**src/rtl/mips_multicycle_sequencer.sv**
```systemverilog
// Multicycle MIPS control sequencer: fetch/decode/exec/mem/wb/retire FSM that
// owns the PC and retired-instruction counter and gates datapath strobes per phase.
module mips_multicycle_sequencer #(
  parameter logic [31:0] RESET_PC    = 32'h0000_0000,
  parameter int unsigned PC_STEP     = 4,
  parameter int unsigned MEM_TIMEOUT = 8
) (
  input  logic        clk,
  input  logic        reset,
  input  logic        start,
  input  logic [5:0]  opcode,
  input  logic        mem_ready,
  output logic [31:0] pc,
  output logic        ir_load,
  output logic        alu_en,
  output logic        mem_read,
  output logic        mem_write,
  output logic        reg_write,
  output logic        mem_to_reg,
  output logic        alu_src,
  output logic        reg_dest,
  output logic [1:0]  alu_op,
  output logic        busy,
  output logic        halted,
  output logic        error,
  output logic [15:0] instr_count,
  output logic [2:0]  state_dbg
);

  typedef enum logic [2:0] {
    S_IDLE   = 3'd0,
    S_FETCH  = 3'd1,
    S_DECODE = 3'd2,
    S_EXEC   = 3'd3,
    S_MEM    = 3'd4,
    S_WB     = 3'd5,
    S_RETIRE = 3'd6,
    S_HALT   = 3'd7
  } state_t;

  typedef enum logic [1:0] {
    K_RTYPE = 2'd0,
    K_LW    = 2'd1,
    K_SW    = 2'd2
  } kind_t;

  localparam logic [5:0]  OP_RTYPE = 6'b000000;
  localparam logic [5:0]  OP_LW    = 6'b100011;
  localparam logic [5:0]  OP_SW    = 6'b101011;
  localparam logic [5:0]  OP_HALT  = 6'b111111;
  localparam logic [31:0] PC_INC   = 32'(PC_STEP);
  localparam logic [7:0]  TMO_LAST = 8'(MEM_TIMEOUT - 1);

  state_t      state_q, state_d;
  kind_t       kind_q, kind_d;
  logic [31:0] pc_q, pc_d;
  logic [15:0] cnt_q, cnt_d;
  logic        err_q, err_d;
  logic [7:0]  tmo_q, tmo_d;

  always_ff @(posedge clk or posedge reset) begin
    if (reset) begin
      state_q <= S_IDLE;
      kind_q  <= K_RTYPE;
      pc_q    <= RESET_PC;
      cnt_q   <= 16'd0;
      err_q   <= 1'b0;
      tmo_q   <= 8'd0;
    end else begin
      state_q <= state_d;
      kind_q  <= kind_d;
      pc_q    <= pc_d;
      cnt_q   <= cnt_d;
      err_q   <= err_d;
      tmo_q   <= tmo_d;
    end
  end

  always_comb begin
    state_d    = state_q;
    kind_d     = kind_q;
    pc_d       = pc_q;
    cnt_d      = cnt_q;
    err_d      = err_q;
    tmo_d      = tmo_q;
    ir_load    = 1'b0;
    alu_en     = 1'b0;
    mem_read   = 1'b0;
    mem_write  = 1'b0;
    reg_write  = 1'b0;
    mem_to_reg = 1'b0;
    alu_src    = 1'b0;
    reg_dest   = 1'b0;
    alu_op     = 2'b00;
    unique case (state_q)
      S_IDLE: if (start) state_d = S_FETCH;
      S_FETCH: begin
        ir_load = 1'b1;
        state_d = S_DECODE;
      end
      // opcode is only looked at here; later phases use the latched kind_q
      S_DECODE: begin
        case (opcode)
          OP_RTYPE: begin kind_d = K_RTYPE; state_d = S_EXEC; end
          OP_LW:    begin kind_d = K_LW;    state_d = S_EXEC; end
          OP_SW:    begin kind_d = K_SW;    state_d = S_EXEC; end
          OP_HALT:  state_d = S_HALT;
          default: begin
            err_d   = 1'b1;
            state_d = S_HALT;
          end
        endcase
      end
      S_EXEC: begin
        alu_en = 1'b1;
        tmo_d  = 8'd0;
        if (kind_q == K_RTYPE) begin
          alu_op   = 2'b10;
          reg_dest = 1'b1;
          state_d  = S_WB;
        end else begin
          alu_src = 1'b1;
          state_d = S_MEM;
        end
      end
      // a ready arriving on the last allowed cycle still completes the access
      S_MEM: begin
        mem_read  = (kind_q == K_LW);
        mem_write = (kind_q == K_SW);
        if (mem_ready) begin
          state_d = (kind_q == K_LW) ? S_WB : S_RETIRE;
        end else if (tmo_q == TMO_LAST) begin
          err_d   = 1'b1;
          state_d = S_HALT;
        end else begin
          tmo_d = tmo_q + 8'd1;
        end
      end
      S_WB: begin
        reg_write  = 1'b1;
        mem_to_reg = (kind_q == K_LW);
        reg_dest   = (kind_q == K_RTYPE);
        state_d    = S_RETIRE;
      end
      S_RETIRE: begin
        pc_d    = pc_q + PC_INC;
        cnt_d   = cnt_q + 16'd1;
        state_d = start ? S_FETCH : S_IDLE;
      end
      S_HALT: state_d = S_HALT;
      default: state_d = S_IDLE;
    endcase
  end

  assign pc          = pc_q;
  assign instr_count = cnt_q;
  assign error       = err_q;
  assign busy        = (state_q != S_IDLE) && (state_q != S_HALT);
  assign halted      = (state_q == S_HALT);
  assign state_dbg   = state_q;

endmodule
```
**config.mk**
```make
export PLATFORM = asap7
export DESIGN_NAME = mips_multicycle_sequencer
export DESIGN_NICKNAME = d
export VERILOG_FILES = /design/src/rtl/mips_multicycle_sequencer.sv
export SDC_FILE = /design/constraint.sdc
export NUM_CORES = 1
export LEC_CHECK = 0
export ABC_AREA = 1
export BUFFER_PORTS_ARGS = -buffer_cell BUFx4_ASAP7_75t_R
export CORE_ASPECT_RATIO = 0.5
export CORE_MARGIN = 0.75
export CORE_UTILIZATION = 58
export CORNER = TC
export CTS_CLUSTER_SIZE = 12
export DETAILED_ROUTE_END_ITERATION = 7
export PLACE_DENSITY = 0.94
export SYNTH_ARGS = -nofsm -noshare
export SYNTH_HDL_FRONTEND = slang
export SYNTH_SLANG_ARGS = --single-unit
```
**constraint.sdc**
```tcl
# times in ps, capacitances in fF
create_clock -name clk -period 327 [get_ports clk]
set_input_delay 16.35 -clock clk [delete_from_list [all_inputs] [get_ports clk]]
set_output_delay 16.35 -clock clk [all_outputs]
set_load 2 [all_outputs]
```
Word level (Yosys, flattened, before mapping)

Cells that the tools add are included.

Register bits: 62
Bits in latches: 0
Bits in writable memories: 0
Memory bits (read-only): 0
Bits of input ports: 10
Output and inout port bits: 64
Word-level logic and storage cells: 71
Memories kept: 0

$add $sub $neg: 3
$mul: 0
Div/mod/pow operators: 0
Magnitude comparators: 0
Equal/unequal tests: 20
Shifts and indexed selects: 0
Muxes and demuxes: 28
Bitwise logic cells: 0
Reductions and logical operators: 14

Operators with widths:

| kind                                                            | count |
|---|---|
| 32-bit by 3-bit adder with 32-bit output, second input constant | 1 |
| 3-bit one-hot mux with 8 select lines                           | 1 |
| 6-bit == test, second input constant                            | 3 |
| 16-bit by 1-bit adder with 16-bit output, second input constant | 1 |
| 8-bit two-way mux                                               | 2 |
| 8-bit one-hot mux with 2 select lines                           | 1 |
| 1-bit two-way mux                                               | 14 |
| 3-bit == test, second input constant                            | 4 |
| 3-bit two-way mux                                               | 4 |
| 2-bit inequality test, second input constant                    | 5 |
| 8-bit by 1-bit adder with 8-bit output, second input constant   | 1 |
| 8-bit by 3-bit == test with 1-bit output, second input constant | 1 |
| 3-bit by 2-bit == test with 1-bit output, second input constant | 2 |
| 6-bit zero test                                                 | 1 |
| 2-bit two-way mux                                               | 3 |
| 3-bit inequality test, second input constant                    | 2 |
| 2-bit one-hot mux with 3 select lines                           | 1 |
| 3-bit nonzero test                                              | 2 |
| 1-bit one-hot mux with 2 select lines                           | 2 |
| 2-bit AND reduction                                             | 2 |
| 4-bit AND reduction                                             | 1 |
| 2-bit nonzero test                                              | 2 |
| 4-bit OR reduction                                              | 1 |
| 3-bit by 1-bit == test with 1-bit output, second input constant | 1 |
| 7 further kinds                                                 | 7 |

Depth between registers and ports, before layout

Gate-level depths: netlist of the first run.

Word-level depth: 4
Gate-level depth with buffers: 8
Gate-level depth less buffers: 7

Worst setup path before layout of the first run

Ideal clock, no wire load.

Path type: flip-flop to flip-flop
Start: reg state_q[1] (netlist: state_dbg[1])
End: reg pc_q[29] (netlist: pc[29])
Library setup time: 18.9 ps
Arrival: 258.5 ps
Required time: 308.1 ps
Slack: 49.6 ps
Cell stages (with the launch flop): 7
Path buffers: 0
Period minus slack after synthesis: 277.4 ps
Cell sequence: DFFASRHQNx1 > INVx5 > NAND2x2 > NOR2x2 > NAND3x2 > NOR2x1 > XOR2x2

Cells in the longest elaborated chain, start to end: 1

RTL lines:

| element                | line | source |
|---|---|---|
| from (decl)            | 54   | `state_t state_q, state_d;` |
| from (signal assigned) | 70   | `state_q <= state_d;` |
| 3-bit == test          | 95   | `unique case (state_q)` |
| to (signal assigned)   | 72   | `pc_q <= pc_d;` |
| to (decl)              | 56   | `logic [31:0] pc_q, pc_d;` |

Every way passes these cells.
A chain may end at the register's enable or synchronous reset.

Final worst setup path of the first run

Start: reg state_q[1] (netlist: state_dbg[1])
End: out mem_write

Cells in the longest elaborated chain, start to end: 2

RTL lines:

| element           | line | source |
|---|---|---|
| 3-bit == test     | 95   |  |
| 1-bit two-way mux | 95   |  |
| to (decl)         | 17   | `output logic mem_write,` |

Every way passes these cells.

==> results of run 1 <==
## cells in the final DEF, fill, tap and decap left out, types with 5 or more instances in the layout
master | netlist | routed
OR3x1 | 6 | 6
NOR2x1 | 78 | 78
TIEHIx1 | 1 | 60
XOR2x1 | 8 | 8
NAND2x1 | 55 | 55
AO21x1 | 10 | 10
OA21x2 | 6 | 6
DFFASRHQNx1 | 60 | 60
BUFx4 | 0 | 79
BUFx3 | 2 | 7
INVx1 | 73 | 72
INVx2 | 4 | 5
AND2x2 | 22 | 22
AND3x1 | 14 | 14
NAND3x1 | 11 | 11
OAI21x1 | 14 | 14
AOI21x1 | 13 | 13
XOR2x2 | 30 | 30
BUFx2 | 5 | 5
## synth_stat cells, drive strengths merged
master / number
OA21: 6
TIELO: 1
DFFASRHQN: 60
AND4: 3
NAND3: 13
OR4: 3
AND3: 14
AO21: 10
NOR3: 5
TIEHI: 1
AND2: 22
OA211: 1
OR3: 6
XOR2: 38
AOI21: 13
OAI21: 14
BUF: 9
NOR2: 80
NAND2: 57
INV: 81
## cells by family after synthesis
| group | synth area share |
|---|---|
| and+or+nand+nor | 0.3426 |
| xor gates and xnor gates | 0.1062 |
| other | 0.001495 |
| AOI/OAI and AO/OA | 0.08124 |
| DFF | 0.3887 |
| buffers and inverters | 0.07974 |
## routing by layer
layer	wire length (um)	vias to the layer above	track usage
M1	-	1530	-
M2	356	2103	0.2076
M3	501	286	0.1961
M4	104	71	0.03657
M5	37	3	0.03074
M6	2	0	0
M7	0	-	0
## how the worst min path moves through the flow
stage | from | end | slack [ps]
after floorplan | opcode[3] | kind_q[0] | 27
after global placement | reset | tmo_q[6] | 33
after detailed placement | reset | tmo_q[6] | 33
after CTS | opcode[3] | kind_q[0] | 0.1
after global routing | opcode[3] | kind_q[0] | 0.3
final | opcode[3] | kind_q[0] | 2
## through the flow
stage	util	setup WS, ps	hold slack, ps	area [um^2]
floorplan	-	49.58	26.99	61.18
global placement	0.7002	44.35	32.69	69.55
detailed placement	0.7002	37.25	32.72	69.55
CTS	0.7212	9.840	0.1339	71.63
global route	0.7221	2.049	0.3357	71.72
finish	0.7221	11.54	2.289	71.72
## worst reg2reg max path, delay by kind of cell (launching register included)
kind | cells | stage delay [ps]
flip-flops | 1 | 80
AND/OR/NAND/NOR | 3 | 123
XOR/XNOR | 1 | 41
buffers and inverters | 1 | 30
## flip-flops by register name, summed over array words and instances (netlist names)
name         cells
tmo_q            8
instr_count     16
error            1
pc              30
state_dbg        3
kind_q           2
## timing repair
| item | CTS | global route |
|---|---|---|
| hold buffers | 5 | 0 |
| resized for setup | 0 | 0 |
| setup buffers | 0 | 1 |
| hold endpoints to repair | 11 | 0 |
| setup endpoints to repair | 0 | 1 |
## area by class of cell
| class | instances | area share |
|---|---|---|
| tap | 52 | 0.02114 |
| clock buffer | 11 | 0.01850 |
| tie | 63 | 0.03842 |
| multi-input combinational | 285 | 0.4324 |
| sequential | 60 | 0.3171 |
| timing repair buffer | 82 | 0.1132 |
| inverter | 81 | 0.05367 |
| clock inverter | 5 | 0.005489 |
## power groups by stage
stage | clock (uW) | combinational (uW) | sequential, uW
finish | 166 | 376 | 231
global route | 175 | 395 | 233
CTS | 168 | 374 | 231
detailed placement | 0 | 371 | 236
global placement | 0 | 369 | 235
floorplan | 0 | 287 | 234
==> results by group, run 1 <==
Run status
  – Status: completed

Global route
  – Grt total ovfl: 0
  – Gr usage total: 0.09678
  – Vias in the first global route: 3893
  – First-pass GRT wire length: 1.704 mm
  – Largest net degree at the start of global routing: 53

Min path
  – Worst hold path cell count: 4
  – Worst hold path class: input port to flip-flop

Worst setup path
  – Critical Path Start: state_dbg[1]
  – Worst path depth: 5
  – Critical R2R Capture: instr_count[12]
  – Setup crit end: mem_write
  – Worst EP required: 311 ps
  – Crit path kind: flip-flop to primary output
  – Slowest CP cell: DFFASRHQNx1
  – Worst Path Arrival: 299 ps
  – Crit path cell chain: BUFx3 > AND3x1 > BUFx3 > AND3x1 > BUFx4
  – R2R setup slack: 38 ps
  – Dominant delay contributor by cell family on the critical path: buffers and inverters
  – Critical path's largest stage delay: 74 ps
  – FF-to-FF Start: state_dbg[2]
  – Worst-path maximum fanout: 6
  – Crit start category: flip-flop
  – Buffers & Inverters on Critical Path: 3
  – CP endpoint kind: primary output
  – FF-to-FF path depth: 5

Routing
  – First drt pass iteration count: 4
  – WL final: 1.001 mm
  – DRC viols: 0
  – Drt wl/cell: 1.567 um
  – Via Count: 3993
  – ANT nets after route: 0
  – First DRT Iteration DRCs: 40
  – Vias per cell: 6.249

Die
  – Cell row count: 26
  – Chip height: 8.602 um
  – DIE WIDTH: 15.70 um
  – Core area: 99.32 um^2
  – Starting density of the core: 0.5891
  – Die area: 135.1 um^2
  – Top Ports: 74

Cells and area
  – Sequential cell area: 22.74 um^2
  – Final cell count without fillers: 639
  – ANT cells: 0
  – Area delta synth->final: 22.58%
  – Multi-input gate area: 31.01 um^2
  – Fill cells: 487
  – Total Nets Final: 592
  – Layout cell share with drive strength beyond 1: 0.2981

Logic synthesis
  – Leading area contributor after synthesis: DFFASRHQNx1
  – Sequential fraction of the synthesis area: 0.3887
  – Warnings from Yosys: 1
  – Cell Area, Synth: 58.51 um^2
  – Seq cells post-synth: 60
  – Post-synthesis cell count: 437
  – Yosys cell types: 32
  – Share of the synthesized area in the top cell type: 0.3887
  – Synth top area cells: DFFASRHQNx1 (39%), NOR2x1 (12%), NAND2x1 (8.2%)
  – Avg Synthesized Cell Area: 0.1339 um^2

Pwr
  – Int Pwr: 437.7 uW
  – Leak: 0.05617 uW
  – Sequential share of power: 0.298
  – Logic pwr share: 0.487
  – Net Sw Power: 335.7 uW
  – Design Power: 773.4 uW
  – Power per cell area: 10780 nW/um^2
  – Clock power share: 0.215
  – VDD IR max: 0.004123 V
  – Sw Share: 0.4341

Run
  – # Max-Cap Violations: 0

STA
  – Max Clk Rate: 3.170 GHz
  – Unrepaired setup endpoints after global routing: false
  – Relative max-transition margin: 0.4950
  – Final setup TNS: 0 ps
  – Clock Skew: 3.953 ps
  – Final setup violation count: 0
  – Period utilization: 0.9647
  – Final Critical Period: 315.5 ps
  – Final Slew Violations: 0
  – Hold Vio Cnt, Final: 0
  – Slew at the pin closest to its max-slew limit: 161.6 ps

Clock network
  – Total CTS buffers: 9
  – CTS tree: done
  – Clock sink count: 60
  – Worst skew pair latency: 63 ps
  – CTS root buf: BUFx4
  – # H-tree levels: 3
  – Clk buf depth: 2
  – CTS clk-pin slew, worst paths: 22 ps

Placement
  – Port Buffers: 70
  – Detailed Place HPWL: 806 um
  – Gpl congestion: 0.5749
  – Placed instance count: 617
Note: power is estimated with default switching activity, not from simulation.
==> run 2: changes to the inputs <==
Settings changed: BUFFER_PORTS_ARGS -buffer_cell BUFx4_ASAP7_75t_R to -buffer_cell BUFx2_ASAP7_75t_R.
==> results by group, run 2 (same netlist as run 1, synthesis figures left out) <==
Pwr
  – Sw Share: 0.4317
  – Logic pwr share: 0.462
  – Net Sw Power: 331.3 uW
  – VDD IR max: 0.004139 V
  – Leak: 0.05098 uW
  – Power per cell area: 10960 nW/um^2
  – Sequential share of power: 0.301
  – Int Pwr: 436.1 uW
  – Clock power share: 0.237

Global route
  – Gr usage total: 0.09907
  – GR Util M2: 0.2161
  – Vias in the first global route: 3882
  – Grt M3 use: 0.2022
  – Grt M4 use: 0.03568
  – Gr busiest metal: M2
  – First-pass GRT wire length: 1.741 mm
  – Grt total ovfl: 0
  – Largest net degree at the start of global routing: 35

Die
  – Die area: 135.1 um^2
  – Cell row count: 26
  – Core area: 99.32 um^2
  – DIE WIDTH: 15.70 um
  – Chip height: 8.602 um
  – Starting density of the core: 0.5891
  – Top Ports: 74

STA
  – Fin worst setup slack: 12.94 ps
  – Relative max-transition margin: 0.5969
  – Final setup TNS: 0 ps
  – Final setup violation count: 0
  – Clock Skew: 4.245 ps
  – Slew at the pin closest to its max-slew limit: 129.0 ps
  – Final Slew Violations: 0
  – Max Clk Rate: 3.184 GHz
  – Unrepaired setup endpoints after global routing: false
  – Period utilization: 0.9604
  – Hold Vio Cnt, Final: 0
  – Final Critical Period: 314.1 ps

Run status
  – Status: completed

Worst setup path
  – Critical R2R Capture: instr_count[12]
  – Critical path's largest stage delay: 87 ps
  – FF-to-FF Start: state_dbg[1]
  – Crit path kind: flip-flop to primary output
  – Crit start category: flip-flop
  – Most common cell on crit path: AND3x1
  – Buffers & Inverters on Critical Path: 3
  – R2R setup slack: 37 ps
  – FF-to-FF path depth: 6
  – Worst Path Arrival: 298 ps
  – Slowest CP cell: DFFASRHQNx1
  – Worst EP required: 311 ps
  – Worst-path maximum fanout: 6
  – Crit path cell chain: INVx4 > AND3x1 > BUFx3 > AND3x1 > BUFx2
  – CP endpoint kind: primary output
  – Dominant delay contributor by cell family on the critical path: flip-flops

Cells and area
  – Final cell count without fillers: 640
  – Most frequent cells in the layout: NOR2x1 (78), BUFx2 (77), INVx1 (72), DFFASRHQNx1 (60), TIEHIx1 (60)
  – Layout cell share with drive strength beyond 1: 0.2993
  – Commonest non-fill, non-tap cell in the layout: NOR2x1
  – Fill cells: 490
  – ANT cells: 0
  – Multi-input gate area: 31.01 um^2
  – Total Nets Final: 593
  – Max FFs per register: 30
  – Sequential cell area: 22.74 um^2
  – Area delta synth->final: 19.66%

Routing
  – Via Count: 3984
  – DRC viols: 0
  – WL final: 1.019 mm
  – Wl on M2: 370 um
  – First DRT Iteration DRCs: 59
  – ANT nets after route: 0
  – Drt wl/cell: 1.592 um
  – M4 WL: 91 um
  – M3 wire length: 522 um
  – First drt pass iteration count: 2
  – Vias per cell: 6.225

Clock network
  – Clock sink count: 60
  – # H-tree levels: 3
  – Total CTS buffers: 9
  – Hold buffers post-CTS: 6
  – Post-CTS Setup Bufs: 0
  – Clk buf depth: 2
  – Post-CTS sizing: 0
  – CTS root buf: BUFx4
  – CTS tree: done
  – CTS clk-pin slew, worst paths: 21 ps
  – Worst skew pair latency: 62 ps

Placement
  – Gpl congestion: 0.5849
  – Port Buffers: 70
  – DP Worst Slack: 41.10 ps
  – Placed instance count: 618
  – Detailed Place HPWL: 807.5 um

Min path
  – Worst hold path class: input port to flip-flop
  – Worst hold path cell count: 5
  – Hold Startpoint: opcode[2]
  – Hold Path End: kind_q[1]

Run
  – # Max-Cap Violations: 0
run 2: changes by cell type in the layout (fill, tap and decap cells not counted), sizes merged:
cell	before	now
INV	86	83
BUF	93	97
run 2: layout make-up:
type                            count  share of cell area
Multi-Input combinational cell    285              0.4429
Tap cell                           52             0.02166
Timing Repair Buffer               83             0.08871
Clock inverter                      2            0.002082
Inverter                           81             0.05498
Tie cell                           63             0.03936
Sequential cell                    60              0.3249
Clock buffer                       14             0.02541
run 2: metal layers:
metal,vias to the layer above,part of all wire
M1,1529,-
M2,2163,0.36
M3,231,0.51
M4,61,0.089
M5,0,0.033
M6,0,0
M7,-,0
run 2: how the worst max path moves through the flow:
stage / from / cells past startpoint / slack (ps) / to
4_1_cts: state_dbg[2] / 5 / 12 / mem_write
6_report: state_dbg[2] / 5 / 13 / mem_write
3_3_place_gp: state_dbg[1] / 7 / 47 / pc[24]
5_1_grt: state_dbg[2] / 5 / 3 / mem_write
3_5_place_dp: state_dbg[1] / 7 / 41 / pc[24]
2_1_floorplan: state_dbg[1] / 6 / 50 / pc[29]
run 2: power groups by stage:
stage          sequential [uW]  clock [uW]  combinational [uW]
2_1_floorplan              234           0                 287
5_1_grt                    234         192                 372
3_3_place_gp               235           0                 347
4_1_cts                    232         184                 355
3_5_place_dp               236           0                 352
6_report                   231         182                 355
run 2: metrics by stage:
stage,area [um^2],util,hold WS [ps],power [uW]
finish,70.01,0.7049,2.414,767.5
detailed placement,67.65,0.6812,47.89,587.6
CTS,70.01,0.7049,0.04931,770.6
global placement,67.65,0.6812,47.35,581.9
floorplan,61.18,-,26.99,520.3
global route,70.01,0.7049,0.3128,797.7
run 2: worst min-delay path: stages:
cell and delay (ps):
BUFx2 14, NOR2x1 8, INVx1 11, OR4x1 21
OAI21x1 8
==> run 3: changes to the inputs <==
Settings changed: CORE_UTILIZATION 58 to 59, CTS_BUF_LIST from default to BUFx8_ASAP7_75t_R, PLACE_DENSITY 0.94 to 0.95.
==> results by group, run 3 (same netlist as run 1, synthesis figures left out) <==
Pwr
  – Power per cell area: 11030 nW/um^2
  – Net Sw Power: 333.7 uW
  – VDD IR max: 0.004219 V
  – Sequential share of power: 0.305
  – Clock power share: 0.227
  – Sw Share: 0.4340
  – Logic pwr share: 0.468
  – Leak: 0.05086 uW
  – Int Pwr: 435.0 uW

Worst setup path
  – Worst EP required: 311 ps
  – Critical path's largest stage delay: 85 ps
  – Worst-path maximum fanout: 6
  – Crit path kind: flip-flop to primary output
  – Most common cell on crit path: AND3x1
  – Crit start category: flip-flop
  – Buffers & Inverters on Critical Path: 3
  – Crit path cell chain: INVx4 > AND3x1 > BUFx3 > AND3x1 > BUFx2
  – Dominant delay contributor by cell family on the critical path: flip-flops
  – Worst Path Arrival: 285 ps
  – Slowest CP cell: DFFASRHQNx1
  – CP endpoint kind: primary output

Clock network
  – Post-CTS Setup Bufs: 0
  – Total CTS buffers: 9
  – CTS tree: done
  – CTS root buf: BUFx8
  – Clock sink count: 60
  – CTS clk-pin slew, worst paths: 13 ps
  – Post-CTS sizing: 0
  – Clk buf depth: 2
  – Worst skew pair latency: 52 ps
  – # H-tree levels: 3

Placement
  – Gpl congestion: 0.5846
  – Detailed Place HPWL: 842.7 um
  – Port Buffers: 70
  – DP Worst Slack: 49.83 ps
  – Placed Area: 67.71 um^2

STA
  – Unrepaired setup endpoints after global routing: false
  – Final setup violation count: 0
  – Relative max-transition margin: 0.6714
  – Hold Vio Cnt, Final: 0
  – Fin worst setup slack: 26.06 ps
  – Final Critical Period: 300.9 ps
  – Final Slew Violations: 0
  – Slew at the pin closest to its max-slew limit: 105.1 ps
  – Max Clk Rate: 3.323 GHz
  – Period utilization: 0.9203
  – Final setup TNS: 0 ps
  – Clock Skew: 2.595 ps

Routing
  – First drt pass iteration count: 4
  – DRC viols: 0
  – Via Count: 3981
  – ANT nets after route: 0
  – Vias per cell: 6.299
  – Drt wl/cell: 1.652 um
  – First DRT Iteration DRCs: 59
  – WL final: 1.044 mm

Die
  – Core area: 94.77 um^2
  – Chip height: 8.542 um
  – DIE WIDTH: 15.58 um
  – Starting density of the core: 0.6174
  – Top Ports: 74
  – Cell row count: 25
  – Die area: 133.1 um^2

Cells and area
  – Final instance area: 69.71 um^2
  – Commonest non-fill, non-tap cell in the layout: NOR2x1
  – Max FFs per register: 30
  – Total Nets Final: 589
  – Most frequent cells in the layout: NOR2x1 (78), INVx1 (74), BUFx2 (72), DFFASRHQNx1 (60), TIEHIx1 (60)
  – Layout cell share with drive strength beyond 1: 0.2887
  – Util after Layout: 0.7355
  – ANT cells: 0
  – Area delta synth->final: 19.14%
  – Fill cells: 434

Min path
  – Worst hold path class: input port to asynchronous set/reset pin

Run status
  – Status: completed

Global route
  – Vias in the first global route: 3780
  – Largest net degree at the start of global routing: 40
  – First-pass GRT wire length: 1.714 mm
  – Gr usage total: 0.1025
  – Grt total ovfl: 0

Run
  – # Max-Cap Violations: 0
run 3: cell count changes in the layout (fill, tap and decap cells not counted), sizes merged:
| cell | delta |
|---|---|
| BUF | -9 |
| INV | +3 |
run 3: worst paths after layout:
path / startpoint / to / slack (ps) / cells after the start
max: state_dbg[2] / mem_write / 26 / 5
min: reset / tmo_q[5] / 2 / 3
max reg2reg: state_dbg[1] / instr_count[12] / 42 / 7
min reg2reg: error / error / 57 / 1
max in group asynchronous: reset / tmo_q[0] / 231 / 4
min in group clk: mem_ready / tmo_q[0] / 10 / 4
run 3: area by class of cell:
class,count,area [um^2],area share
Clock buffer,9,1.575,0.02259
Clock inverter,5,0.2770,0.003974
Inverter,81,3.849,0.05522
Multi-Input combinational cell,285,31.01,0.4449
Sequential cell,60,22.74,0.3263
Tap cell,50,1.458,0.02092
Tie cell,63,2.756,0.03953
Timing Repair Buffer,79,6.036,0.08659
run 3: metal layers:
layer  share of wire  wire length [um]  track usage  vias up
M7                 0                 0            0        -
M6                 0                 0            0        0
M5             0.048                50      0.03390        0
M4              0.12               124      0.03154       55
M3              0.49               512       0.2106      292
M2              0.34               357       0.2235     2112
M1                 -                 -            -     1522
run 3: per-stage QoR:
stage | hold WS (ps) | instances | total power, uW
floorplan | 26.99 | 498 | 520.3
global placement | 42.35 | 616 | 587.6
detailed placement | 42.27 | 616 | 594.2
CTS | 3.083 | 632 | 769.7
global route | 3.271 | 632 | 797.6
finish | 2.425 | 632 | 768.7
run 3: repair_timing:
| item | CTS | global route |
|---|---|---|
| endpoints found under the setup margin | 0 | 0 |
| endpoints found under the hold margin | 22 | 0 |
| hold buffers | 2 | 0 |
run 3: power by group through the flow:
stage                     logic (uW)  clock network [uW]  registers [uW]
after floorplan                  287                   0             234
after global placement           352                   0             236
after detailed placement         357                   0             237
after CTS                        359                 177             234
after global routing             376                 185             237
final                            360                 175             234
run 3: tightest hold or removal path, stage by stage:
cell   delay [ps]
BUFx2          15
BUFx2          18
INVx2          39
